`config.mk`:
```
export PLATFORM = asap7
export DESIGN_NAME = risc_imem
export DESIGN_NICKNAME = d
export VERILOG_FILES = /design/src/rtl/risc_imem.sv
export SDC_FILE = /design/constraint.sdc
export NUM_CORES = 1
export LEC_CHECK = 0
export ABC_CLOCK_PERIOD_IN_PS = 360
export BUFFER_PORTS_ARGS = -buffer_cell BUFx2_ASAP7_75t_R
export CAP_MARGIN = 10
export CORE_UTILIZATION = 55
export CORNER = BC
export DETAILED_ROUTE_END_ITERATION = 8
export MAX_ROUTING_LAYER = M5
export PLACE_DENSITY = 0.76
export SLEW_MARGIN = 0
export SYNTH_ARGS = -nofsm -noshare
export SYNTH_HDL_FRONTEND = slang
export SYNTH_SLANG_ARGS = --single-unit
```
`constraint.sdc`:
```
# times in ps, capacitances in fF
create_clock -name i_clk -period 360 [get_ports i_clk]
set_clock_uncertainty 10 [all_clocks]
set_input_delay 90 -clock i_clk [delete_from_list [all_inputs] [get_ports i_clk]]
set_output_delay 90 -clock i_clk [all_outputs]
set_load 0.5 [all_outputs]
```
`src/rtl/risc_imem.sv`:
```
// risc_imem: instruction memory plus program loader for the RISC instruction
// unit. A host streams DATA_W-bit words in through a valid/ready load port;
// once loaded, every fetch request returns mem[pc] one cycle later.
//
// Ports:
//   i_clk, i_rst        clock, synchronous active-high reset
//   i_load_start        begin a (re)load at address 0 (IDLE or RUN only)
//   i_load_valid        i_load_data is valid this cycle
//   i_load_last         marks the final word (only meaningful with valid)
//   i_load_data         instruction word to store
//   o_load_ready        high while in LOAD
//   o_load_done         one-cycle pulse the cycle after the load ends
//   o_load_count        number of words in the current program (0..DEPTH)
//   i_fetch_en, i_pc    fetch request and address (RUN only)
//   o_instruction       fetched word (holds between fetches)
//   o_instr_valid       o_instruction was updated by a fetch this cycle
//   o_fetch_err         one-cycle pulse: fetched address beyond program
//   o_busy              high while in LOAD
//   o_state             current FSM state (IDLE=0, LOAD=1, RUN=2)
//
// Load handshake: a word transfers on every rising edge where the block is in
// LOAD (o_load_ready=1) and i_load_valid=1. i_load_valid may be held low for
// any number of cycles; the load simply stalls.
module risc_imem #(
  parameter int DATA_W = 13,
  parameter int ADDR_W = 5,
  parameter int DEPTH  = 32
) (
  input  logic              i_clk,
  input  logic              i_rst,
  input  logic              i_load_start,
  input  logic              i_load_valid,
  input  logic              i_load_last,
  input  logic [DATA_W-1:0] i_load_data,
  output logic              o_load_ready,
  output logic              o_load_done,
  output logic [ADDR_W:0]   o_load_count,
  input  logic              i_fetch_en,
  input  logic [ADDR_W-1:0] i_pc,
  output logic [DATA_W-1:0] o_instruction,
  output logic              o_instr_valid,
  output logic              o_fetch_err,
  output logic              o_busy,
  output logic [1:0]        o_state
);

  typedef enum logic [1:0] {
    S_IDLE = 2'd0,
    S_LOAD = 2'd1,
    S_RUN  = 2'd2
  } state_t;

  state_t            r_state;
  state_t            w_next;
  logic [ADDR_W-1:0] r_wptr;
  logic [ADDR_W:0]   r_load_count;
  logic              r_load_done;
  logic [DATA_W-1:0] r_instruction;
  logic              r_instr_valid;
  logic              r_fetch_err;
  logic [DATA_W-1:0] r_mem [DEPTH];

  logic w_accept;
  logic w_load_end;
  logic w_start;
  logic w_fetch;
  logic w_in_range;

  assign w_accept   = (r_state == S_LOAD) && i_load_valid;
  // The DEPTH-th word ends the load even without load_last; wptr then wraps.
  assign w_load_end = w_accept && (i_load_last || (r_wptr == ADDR_W'(DEPTH - 1)));
  assign w_start    = i_load_start && ((r_state == S_IDLE) || (r_state == S_RUN));
  // A reload request wins over a simultaneous fetch; that fetch is dropped.
  assign w_fetch    = (r_state == S_RUN) && i_fetch_en && !i_load_start;
  assign w_in_range = ({1'b0, i_pc} < r_load_count);

  // State register
  always_ff @(posedge i_clk) begin
    if (i_rst) begin
      r_state <= S_IDLE;
    end else begin
      r_state <= w_next;
    end
  end

  // Next-state logic
  always_comb begin
    w_next = r_state;
    case (r_state)
      S_IDLE:  if (i_load_start) w_next = S_LOAD;
      S_LOAD:  if (w_load_end)   w_next = S_RUN;
      S_RUN:   if (i_load_start) w_next = S_LOAD;
      default: w_next = S_IDLE;
    endcase
  end

  // Loader bookkeeping
  always_ff @(posedge i_clk) begin
    if (i_rst) begin
      r_wptr       <= '0;
      r_load_count <= '0;
      r_load_done  <= 1'b0;
    end else begin
      r_load_done <= w_load_end;
      if (w_start) begin
        r_wptr       <= '0;
        r_load_count <= '0;
      end else if (w_accept) begin
        r_wptr       <= r_wptr + 1'b1;
        r_load_count <= r_load_count + 1'b1;
      end
    end
  end

  // Storage array: never cleared, written only by accepted load words.
  always_ff @(posedge i_clk) begin
    if (w_accept && !i_rst) begin
      r_mem[r_wptr] <= i_load_data;
    end
  end

  // Fetch path: one-cycle read latency, out-of-range reads return a NOP.
  always_ff @(posedge i_clk) begin
    if (i_rst) begin
      r_instruction <= '0;
      r_instr_valid <= 1'b0;
      r_fetch_err   <= 1'b0;
    end else begin
      r_instr_valid <= 1'b0;
      r_fetch_err   <= 1'b0;
      if (w_start) begin
        r_instruction <= '0;
      end else if (w_fetch) begin
        r_instr_valid <= 1'b1;
        if (w_in_range) begin
          r_instruction <= r_mem[i_pc];
        end else begin
          r_instruction <= '0;
          r_fetch_err   <= 1'b1;
        end
      end
    end
  end

  assign o_load_ready  = (r_state == S_LOAD);
  assign o_busy        = (r_state == S_LOAD);
  assign o_load_done   = r_load_done;
  assign o_load_count  = r_load_count;
  assign o_instruction = r_instruction;
  assign o_instr_valid = r_instr_valid;
  assign o_fetch_err   = r_fetch_err;
  assign o_state       = r_state;

endmodule

```
-- Word level (Yosys, flattened, before mapping)
Memory sizes are Yosys's and may differ from the RTL's.
Index checks and enable logic that the tools add are counted.
- memories: 1
- output and inout port bits: 26
- register bits after elaboration: 29
- input bits: 24
- ROM bits: 0
- RAM bits: 416
- bits in latches: 0
- memory list (memory ; depth ; bits a word ; rd ports ; clocked after memory_dff ; write ports ; RTL line ; text):
    r_mem ; 32 ; 13 ; 1 ; 0 ; 1 ; 61 ; logic [DATA_W-1:0] r_mem [DEPTH];
- magnitude comparators: 1
- shift operators: 0
- divide/modulo/power cells: 0
- multiplexer cells: 8
- $add $sub $neg: 2
- $mul: 0
- bitwise logic cells: 1
- equal/unequal tests: 5
- reductions and logical operators: 15
- operators by type and width (cell ; number):
    13-bit 2-to-1 mux ; 1
    6-bit by 1-bit adder with 6-bit output, second input constant ; 1
    1-bit logical AND ; 6
    5-bit by 6-bit less-than comparator with 1-bit output ; 1
    5-bit by 1-bit adder with 5-bit output, second input constant ; 1
    5-bit equality test, second input constant ; 1
    1-bit 2-to-1 mux ; 4
    2-bit 2-to-1 mux ; 2
    2-bit by 1-bit != test with 1-bit output, second input constant ; 2
    2-bit case mux with 2 select lines ; 1
    2-bit OR reduction ; 2
    3-bit OR reduction ; 1
    2-bit by 1-bit equality test with 1-bit output, second input constant ; 1
    2-bit equality test, second input constant ; 1
    1-bit logical NOT ; 2
    2-bit logical NOT ; 1
    1-bit logical OR ; 2
    2-bit AND reduction ; 1
    1-bit NOT ; 1

-- Longest topological paths before layout
Gate-level depths: netlist (run 1).
- word-level depth: 5
- mapped depth: 10
- mapped depth without buffers: 7

-- Worst setup path after synthesis (run 1)
OpenSTA, ideal clock, no wires.
- path type: input-to-reg
- start point: input port i_pc[2]
- end point: register r_instruction[0], in the netlist o_instruction[0]
- path slack: 66.7 ps
- required time: 335.0 ps
- cell stages on the path: 10
- setup time: 15.0 ps
- data arrival time: 268.3 ps
- path buffers: 3
- path through: BUFx6f > OA222x2 > AO222x2 > AO22x2 > AND2x4 > OR4x1 > BUFx6f > BUFx12f > OAI22x1 > AO21x2
- word-level cells in the longest chain between the ends: 2
- elaborated cells between the ends (all ways): 3
- classes of those cells: 1 x order compare; 1 x mux; 1 x memory
- RTL lines (element ; RTL line ; text):
    start, declared ; 39 ; input logic [ADDR_W-1:0] i_pc,
    memory 32 x 13 bit or 5-bit by 6-bit less-than comparator with 1-bit output (tied branches) ; - ;
    13-bit 2-to-1 mux * ; 135 ; if (w_in_range) begin
    end signal, assigned ; 136 ; r_instruction <= r_mem[i_pc];
    end, declared ; 58 ; logic [DATA_W-1:0] r_instruction;
Every way passes the cells marked *; elsewhere a longest branch is shown, timed or not.
A chain may end at the register's enable or synchronous reset.

-- Worst setup path in the final report (run 1)
- start point: input port i_pc[0]
- end point: register r_instruction[1], in the netlist o_instruction[1]
The elaborated chain is that of the path after synthesis.

==> results.yml, run 1 <==
placement:
  place_congestion: 0.639
  dp_hpwl_microns: 3840
  port_buffers: 49
  pre_cts_ws_ps: 34.5
  dp.cells: 2293
logic_synthesis:
  synth_area_sq_um: 290
  synth-async-reset-ratio: 0
  synth_ff_type: "DFFHQNx1"
  synth_top_area_cell: "DFFHQNx1"
  synth_top_area_frac: 0.447
  ys_warn_count: 1
  syn_nets: 2243
  synth.yosys.seq_area_share: 0.447
  syn_area_per_cell_sq_um: 0.131
  synth-seq-cells: 445
  ys_types: 40
  synthTopCellsByArea: "DFFHQNx1 (45%), AO21x1 (18%), NOR2x1 (13%)"
  synth_cells: 2219
timing:
  timing.final.crit_share: 0.760
  rsz0062_at_grt: "false"
  relSlewSlack: 0.502
  whs_ps: 22.7
  tightestPinTransition_ps: 159
  fmax_ghz: 3.65
  hold_viol: 0
  fin_setup_tns_ps: 0
  fin_ws_ps: 86.3
  drv_slew: 0
  setup_violations: 0
  fin_crit_ps: 274
cells_and_area:
  fin_cells: 2335
  syn_to_final_growth_pct: 2.62
  seq_area_sq_um: 130
  diodes: 0
  multiInputGateArea_sq_um: 143
  fillerInstances: 2526
  drive_gt1_frac: 0.204
  final_common_cell: "AO21x1"
  mostFrequentLayoutCells: "AO21x1 (610), DFFHQNx1 (445), NOR2x1 (417)"
  final_nets: 2174
clocking:
  root_buffer: "BUFx8"
  htreeDepth: 1
  postCtsHoldBufs: 0
  cts_setup_buffers: 0
  cts_tree: "done"
  cts_inserted_buffers: 23
  clk_latency_ps: 75
  cts.sinks: 445
  cts.repair.resized: 0
  clockBufferDepth: 3
  clk_pin_slew_ps: 14
global_route:
  grt_use_total: 0.152
  grt_max_degree: 66
  grt_pass1_vias: 16900
  gr-total-overflow: 0
  grt_pass1_wl_microns: 9310
drt:
  ant_nets: 0
  drt_iter0_drc: 412
  wl_m3_microns: 2920
  firstDrtPassIters: 4
  drc: 0
  highest_layer: "M5"
  wirelength_microns: 6160
  vias: 19000
  wl_m2_microns: 2450
  viasPerCell: 8.13
  dr_wl_m4_microns: 654
  routedWlPerCell_microns: 2.64
die:
  top_level_ports: 50
  core_sq_um: 521
  die_h_microns: 25.0
  dieArea_sq_um: 624
  rows: 84
  start_util: 0.558
  fp.dieW_microns: 25.0
power:
  comb_power_share: 0.084
  irDropWorstVdd_mv: 4.41
  power_density_nw_per_um2: 12300
  p_int_mw: 2.77
  pwr-share-clk: 0.375
  leakagePower_nw: 197
  switchingPower_mw: 0.883
  netSwitchingFraction: 0.242
  seqPwrFrac: 0.541
hold_path:
  hp-class: "input pin to flop"
  min_path_cells: 3
  min_to: "o_state[0]"
  worstHoldStart: "i_load_start"
worst_setup_path:
  critPathKind: "input pin to flop"
  rrSetupSlack_ps: 91
  crit_path_max_fanout: 65
  cp.arrival_ps: 324
  rr_worst_depth: 7
  endpoint_kind: "flop"
  r2r_start: "o_state[0]"
  reg2reg_to: "r_mem[3][12]"
  startpoint_type: "input pin"
  required_ps: 411
status:
  outcome: "completed"
job:
  cap_violations: 0
-- synth_stat cells, drive strengths merged, types with 2 or more instances --
master / count
AND2: 226
AND3: 16
AND4: 6
AO21: 620
AO22: 83
AO221: 13
AOI21: 2
AOI22: 3
BUF: 190
DFFHQN: 445
INV: 38
NAND2: 31
NOR2: 419
OA21: 27
OA211: 12
OAI21: 3
OAI22: 13
OR2: 12
OR3: 43
OR4: 8
XNOR2: 4
-- worst max-delay path, stage by stage --
cell,delay (ps)
BUFx3,22
BUFx6f,27
AND2x2,36
AO21x1,17
AO22x1,21
OR3x1,22
OA21x2,14
OAI22x1,10
AO21x2,15
-- state kept, by name, summed over array words and instances (netlist names) --
register and cells:
r_wptr 5, r_mem 416, o_fetch_err 1, o_instruction 13
o_load_done 1, o_instr_valid 1, o_state 2, o_load_count 6
-- final cells by class --
type                            instances  area share
Multi-Input combinational cell       1546       0.481
Sequential cell                       445       0.435
Timing Repair Buffer                   96      0.0290
Clock buffer                           30      0.0285
Tap cell                              168      0.0164
Inverter                               38     0.00572
Clock inverter                         12     0.00367
-- how the worst max path moves through the flow --
stage / startpoint / endpoint / slack, ps / cells after the start
after floorplan: i_pc[2] / o_instruction[0] / 67 / 10
after global placement: i_pc[0] / o_instruction[2] / 37 / 8
after detailed placement: i_load_valid / r_mem[3][12] / 34 / 9
after CTS: o_state[0] / o_load_ready / 87 / 3
after global routing: o_state[0] / r_mem[3][12] / 80 / 7
final: i_pc[0] / o_instruction[1] / 86 / 9
-- stage by stage --
stage | total power [mW] | area, sq um | utilization
final | 3.65 | 298 | 0.573
after global routing | 3.72 | 298 | 0.573
after CTS | 3.66 | 298 | 0.573
after detailed placement | 2.35 | 288 | 0.554
after global placement | 2.34 | 288 | 0.554
after floorplan | 2.30 | 290 | -
-- power by group through the flow --
stage / combinational (mW) / sequential [mW] / clock (mW)
2_1_floorplan: 0.266 / 2.04 / 0
3_3_place_gp: 0.303 / 2.04 / 0
3_5_place_dp: 0.305 / 2.04 / 0
4_1_cts: 0.306 / 1.98 / 1.37
5_1_grt: 0.320 / 1.98 / 1.42
6_report: 0.307 / 1.98 / 1.37
-- per-layer routing --
metal,vias up,GRT usage
M1,7321,-
M2,10500,0.293
M3,1099,0.235
M4,95,0.0215
M5,0,0.0176
M6,0,-
M7,-,-
-- logic make-up after synthesis --
family	count (synthesis)	share of synthesized area
AOI/OAI and AO/OA	780	0.258
and+or+nand+nor	762	0.234
DFF	445	0.447
buffers and inverters	228	0.0593
xor gates and xnor gates	4	0.00221
Power figures use the tool's default switching activity.
==> run 2: changes to the inputs <==
- ABC_AREA: default -> 1
- ABC_CLOCK_PERIOD_IN_PS: 360 -> 260
- clock period: 360 -> 260 ps (I/O delays scaled with it)
==> run 2 against run 1 <==
Net effect:
- critical path depth stayed put
- sequential share of layout area shrank 5.5 points
- synthesized area up 11%
- power grew 41%
- global-route usage grew 1.6 points
- cell count is 17% higher
- wire length up 19%
- cell area up 14%
- register-to-register slack lost 75 ps
- non-clock buffer count increased by 92
- die area is 9.8% higher
- critical path type is now flop to flop
- critical endpoint is now r_mem[12][1]
==> results.yml, run 2 <==
clocking:
  cts.sinks: 445
  clk_latency_ps: 74
  clockBufferDepth: 3
  cts_inserted_buffers: 24
  htreeDepth: 1
  cts_tree: "done"
  cts.repair.resized: 0
  clk_pin_slew_ps: 15
  root_buffer: "BUFx8"
drt:
  routedWlPerCell_microns: 2.68
  wl_m3_microns: 3510
  highest_layer: "M5"
  firstDrtPassIters: 4
  vias: 21700
  viasPerCell: 7.96
  dr_wl_m4_microns: 896
  ant_nets: 0
  wirelength_microns: 7330
  wl_m2_microns: 2810
  drc: 0
  drt_iter0_drc: 482
logic_synthesis:
  yosysMostFrequentCell: "NAND2x1"
  synth-seq-cells: 445
  synth_area_sq_um: 321
  ys_types: 25
  synth_top_area_cell: "DFFHQNx1"
  synth_ff_type: "DFFHQNx1"
  synth-async-reset-ratio: 0
  syn_area_per_cell_sq_um: 0.128
  synth_cells: 2516
  synthTopCellsByCount: "NAND2x1 (474), DFFHQNx1 (445), OA21x2 (302)"
  synthTopCellsByArea: "DFFHQNx1 (40%), NAND2x1 (13%), AOI21x1 (11%)"
  ys_warn_count: 1
  synth.yosys.seq_area_share: 0.404
  synth_top_area_frac: 0.404
  syn_nets: 2540
worst_setup_path:
  endpoint_kind: "flop"
  crit_path_top_delay_cell: "DFFHQNx1"
  cpPeakStageDelay_ps: 50
  rr_worst_depth: 9
  crit_path_max_fanout: 11
  required_ps: 316
  critPathKind: "flop to flop"
  r2r_start: "o_state[0]"
  startpoint_type: "flop"
  crit_family: "simple AND/OR/NAND/NOR gates"
  cp.arrival_ps: 301
  reg2reg_to: "r_mem[12][1]"
  path_buf_inv: 2
  crit_chain: "NOR2x2, NAND2x2, NOR2x2, BUFx3, AND2x4, NAND2x2, BUFx3, NOR2x1, AO21x1"
  rrSetupSlack_ps: 15
hold_path:
  min_to: "r_mem[26][10]"
  worstHoldStart: "i_load_data[10]"
  hp-class: "input pin to flop"
  min_path_cells: 2
timing:
  rsz0062_at_grt: "false"
  fin_setup_tns_ps: 0
  relSlewSlack: 0.653
  timing.final.crit_share: 0.941
  tightestPinTransition_ps: 111
  whs_ps: 4.23
  fin_ws_ps: 15.2
  fin_crit_ps: 245
  hold_viol: 0
  drv_slew: 0
  setup_violations: 0
  fmax_ghz: 4.09
power:
  leakagePower_nw: 228
  irDropWorstVdd_mv: 7.22
  power_density_nw_per_um2: 15100
placement:
  place_congestion: 0.671
  pre_cts_ws_ps: 3.49
  port_buffers: 49
  dp_hpwl_microns: 5090
die:
  core_sq_um: 580
  dieArea_sq_um: 685
  start_util: 0.554
  die_h_microns: 26.2
  fp.dieW_microns: 26.2
  rows: 89
  top_level_ports: 50
job:
  cap_violations: 0
cells_and_area:
  mostFrequentLayoutCells: "NAND2x1 (474), DFFHQNx1 (445), OA21x2 (302)"
  largest_register_ffs: 416
  utilization: 0.588
  final_common_cell: "NAND2x1"
  syn_to_final_growth_pct: 6.10
  final_nets: 2561
  diodes: 0
  top_register: "r_mem"
  drive_gt1_frac: 0.240
global_route:
  grt_max_degree: 58
  grt_pass1_vias: 19400
  gr-total-overflow: 0
  grt_use_total: 0.168
  grt_pass1_wl_microns: 11100
status:
  outcome: "completed"
-- run 2: per-stage QoR --
stage	instance area [sq um]	power, mW	instances
4_1_cts	341	5.15	2733
6_report	341	5.15	2733
3_5_place_dp	330	3.26	2687
5_1_grt	341	5.24	2733
3_3_place_gp	330	3.26	2687
2_1_floorplan	321	3.15	2516
-- run 2: power by group --
part	switching, mW	total [mW]	internal (mW)
clock network	0.947	1.98	1.03
registers	0.0179	2.64	2.62
logic	0.347	0.531	0.184
-- run 2: area by class of cell --
class	count	area [sq um]
clock buffer	36	9.45
clock inverter	8	1.08
fill	2834	239
inverter	170	7.67
multi-input combinational	1708	168
sequential	445	130
tap	178	5.19
timing repair buffer	188	20.1
-- run 2: cell families (layout without fill, tap and decap cells) --
group                  after synthesis  after routing  synth area share
AO/OA/AOI/OAI                      930            930             0.302
buffers and inverters              363            402            0.0743
flip-flops                         445            445             0.404
AND/OR/NAND/NOR                    778            778             0.220
-- run 2: worst register-to-register path: stages, from the launching register on --
cell      delay, ps
DFFHQNx1         50
NOR2x2           21
NAND2x2          20
NOR2x2           12
BUFx3            22
AND2x4           26
NAND2x2          21
BUFx3            26
NOR2x1           11
AO21x1           19
-- run 2: worst max-delay path by stage --
stage | from | end | slack, ps | cells after the start
after floorplan | i_pc[0] | o_instruction[6] | 13 | 10
after global placement | i_pc[1] | o_instruction[4] | 5 | 10
after detailed placement | i_pc[1] | o_instruction[4] | 3 | 10
after CTS | o_state[0] | o_load_ready | 19 | 2
after global routing | o_state[0] | r_mem[12][1] | 11 | 9
final | o_state[0] | r_mem[12][1] | 15 | 9
-- run 2: routing by layer --
layer  vias up  GRT usage
M7           -          -
M6           0          -
M5           0     0.0153
M4          94     0.0272
M3        1369      0.262
M2       12100      0.322
M1        8213          -
-- run 2: what timing repair did --
item | CTS | global route
hold buffers | 2 | 0
setup buffers | 0 | 0
endpoints found under the hold margin | 1 | 0
==> run 3: changes to the inputs <==
- SETUP_SLACK_MARGIN: default -> 40.0
==> run 3 against run 2 <==
Net effect:
- via count grew 4.3%
- global-route usage increased by 0.26 points
- worst setup slack better by 4.3 ps
- combinational power increased by 4.9%
- cell count rose by 3.1%
- non-clock buffer count rose by 88
- count of clock-buffer cells in the layout fell by 1
- sequential share of layout area fell by 2.5 points
==> results.yml, run 3 (synthesis results as in run 2) <==
status:
  outcome: "completed"
cells_and_area:
  final_common_cell: "DFFHQNx1"
  top_register: "r_mem"
  diodes: 0
  mostFrequentLayoutCells: "DFFHQNx1 (443), NAND2x1 (365), OA21x2 (302)"
  utilization: 0.630
  fin_cells: 2818
  final_nets: 2648
  drive_gt1_frac: 0.333
  final_cell_area_sq_um: 365
  largest_register_ffs: 416
  syn_to_final_growth_pct: 13.6
worst_setup_path:
  path_buf_inv: 4
  crit_top_cell: "BUFx6f"
  required_ps: 319
  cp.depth: 11
  critPathKind: "flop to flop"
  crit_family: "simple AND/OR/NAND/NOR gates"
  startpoint_type: "flop"
  cpPeakStageDelay_ps: 44
  cp.arrival_ps: 299
  crit_path_top_delay_cell: "DFFHQNx1"
  reg2reg_to: "r_mem[30][0]"
  endpoint_kind: "flop"
  crit_path_max_fanout: 7
  crit_chain: "INVx4, NOR2x2, NAND2x2, NOR2x2, BUFx6f, AND3x1, BUFx6f, NAND2x2, BUFx6f, NOR2x1, AO21x1"
  rrSetupSlack_ps: 20
  rr_worst_depth: 11
  r2r_start: "o_state[1]"
timing:
  setup_violations: 0
  whs_ps: 10.9
  fmax_ghz: 4.16
  fin_crit_ps: 240
  hold_viol: 0
  fin_setup_tns_ps: 0
  rsz0062_at_grt: "true"
  drv_slew: 0
  timing.final.crit_share: 0.925
  tightestPinTransition_ps: 192
  fin_ws_ps: 19.6
  relSlewSlack: 0.399
power:
  power_density_nw_per_um2: 14400
  pwr-share-clk: 0.392
  irDropWorstVdd_mv: 7.18
  p_int_mw: 3.93
  leakagePower_nw: 268
  switchingPower_mw: 1.33
  netSwitchingFraction: 0.253
  power_mw: 5.26
  seqPwrFrac: 0.502
  comb_power_share: 0.106
clocking:
  cts.sinks: 445
  cts_inserted_buffers: 23
  cts_tree: "done"
  root_buffer: "BUFx8"
  clk_pin_slew_ps: 17
  clk_latency_ps: 75
  clockBufferDepth: 3
  htreeDepth: 1
hold_path:
  min_to: "r_mem[26][7]"
  worstHoldStart: "i_load_data[7]"
  min_path_cells: 3
  hp-class: "input pin to flop"
placement:
  pre_cts_ws_ps: -2.40
  place_congestion: 0.656
  dp_hpwl_microns: 4860
  dp.cells: 2681
  post_dp_cell_area_sq_um: 331
  port_buffers: 49
drt:
  firstDrtPassIters: 4
  ant_nets: 0
  wirelength_microns: 8020
  drt_iter0_drc: 488
  drc: 0
  wl_m2_microns: 2850
  routedWlPerCell_microns: 2.85
  viasPerCell: 8.05
  wl_m3_microns: 3960
  dr_wl_m4_microns: 1100
  vias: 22700
die:
  start_util: 0.554
  dieArea_sq_um: 685
  rows: 89
  die_h_microns: 26.2
  top_level_ports: 50
  fp.dieW_microns: 26.2
  core_sq_um: 580
global_route:
  grt_max_degree: 52
  grt_use_total: 0.170
  gr-total-overflow: 0
  grt_pass1_vias: 19300
  grt_pass1_wl_microns: 11200
job:
  cap_violations: 0
[run 3: cell count changes in the layout (fill, tap and decap cells not counted), moves of 7 or more]
cell / delta
NAND2x2: +109
BUFx12f: +14
BUFx2: -7
NAND3x2: +9
BUFx6f: +36
NOR2x2: +51
NAND3x1: -9
NOR2x1: -51
NAND2x1: -109
BUFx3: +31
[run 3: how the worst max path moves through the flow]
stage                     startpoint  slack (ps)           endpoint
final                     o_state[1]          20       r_mem[30][0]
after global routing      o_state[1]          18       r_mem[2][11]
after CTS                 o_state[1]          25       o_load_ready
after detailed placement     i_pc[1]          -2   o_instruction[2]
after global placement       i_pc[0]           2  o_instruction[11]
after floorplan           o_state[0]          36      r_mem[23][12]
[run 3: layout make-up]
cell class / instances / area (sq um)
timing repair buffer: 276 / 33.2
sequential: 445 / 130
multi-input combinational: 1708 / 179
tap: 178 / 5.19
clock buffer: 35 / 9.96
inverter: 170 / 7.80
fill: 2772 / 215
clock inverter: 6 / 0.627
[run 3: repair_timing]
item / 4_1_cts / 5_1_grt
hold endpoints to repair: 11 / 0
hold buffers: 5 / 0
cloned: 15 / 44
endpoints found under the setup margin: 326 / 385
gates resized for setup: 65 / 292
pin swaps: 6 / 15
setup buffers: 21 / 11
[run 3: routing by layer]
metal,GRT usage,up-vias,share of wire
M7,-,-,0
M6,-,0,0
M5,0.0121,0,0.013
M4,0.0237,97,0.14
M3,0.272,1590,0.49
M2,0.327,12600,0.36
M1,-,8377,-
[run 3: worst min-delay path: cells and delay by family]
| kind | cells | cell delay (ps) |
|---|---|---|
| AO/OA/AOI/OAI | 1 | 16 |
| buffers and inverters | 2 | 26 |
[run 3: power by group through the flow]
stage | registers [mW] | logic [mW] | clock network [mW]
after global placement | 2.73 | 0.525 | 0
after detailed placement | 2.74 | 0.528 | 0
final | 2.64 | 0.557 | 2.06
after global routing | 2.64 | 0.575 | 2.12
after floorplan | 2.73 | 0.458 | 0
after CTS | 2.64 | 0.539 | 2.05
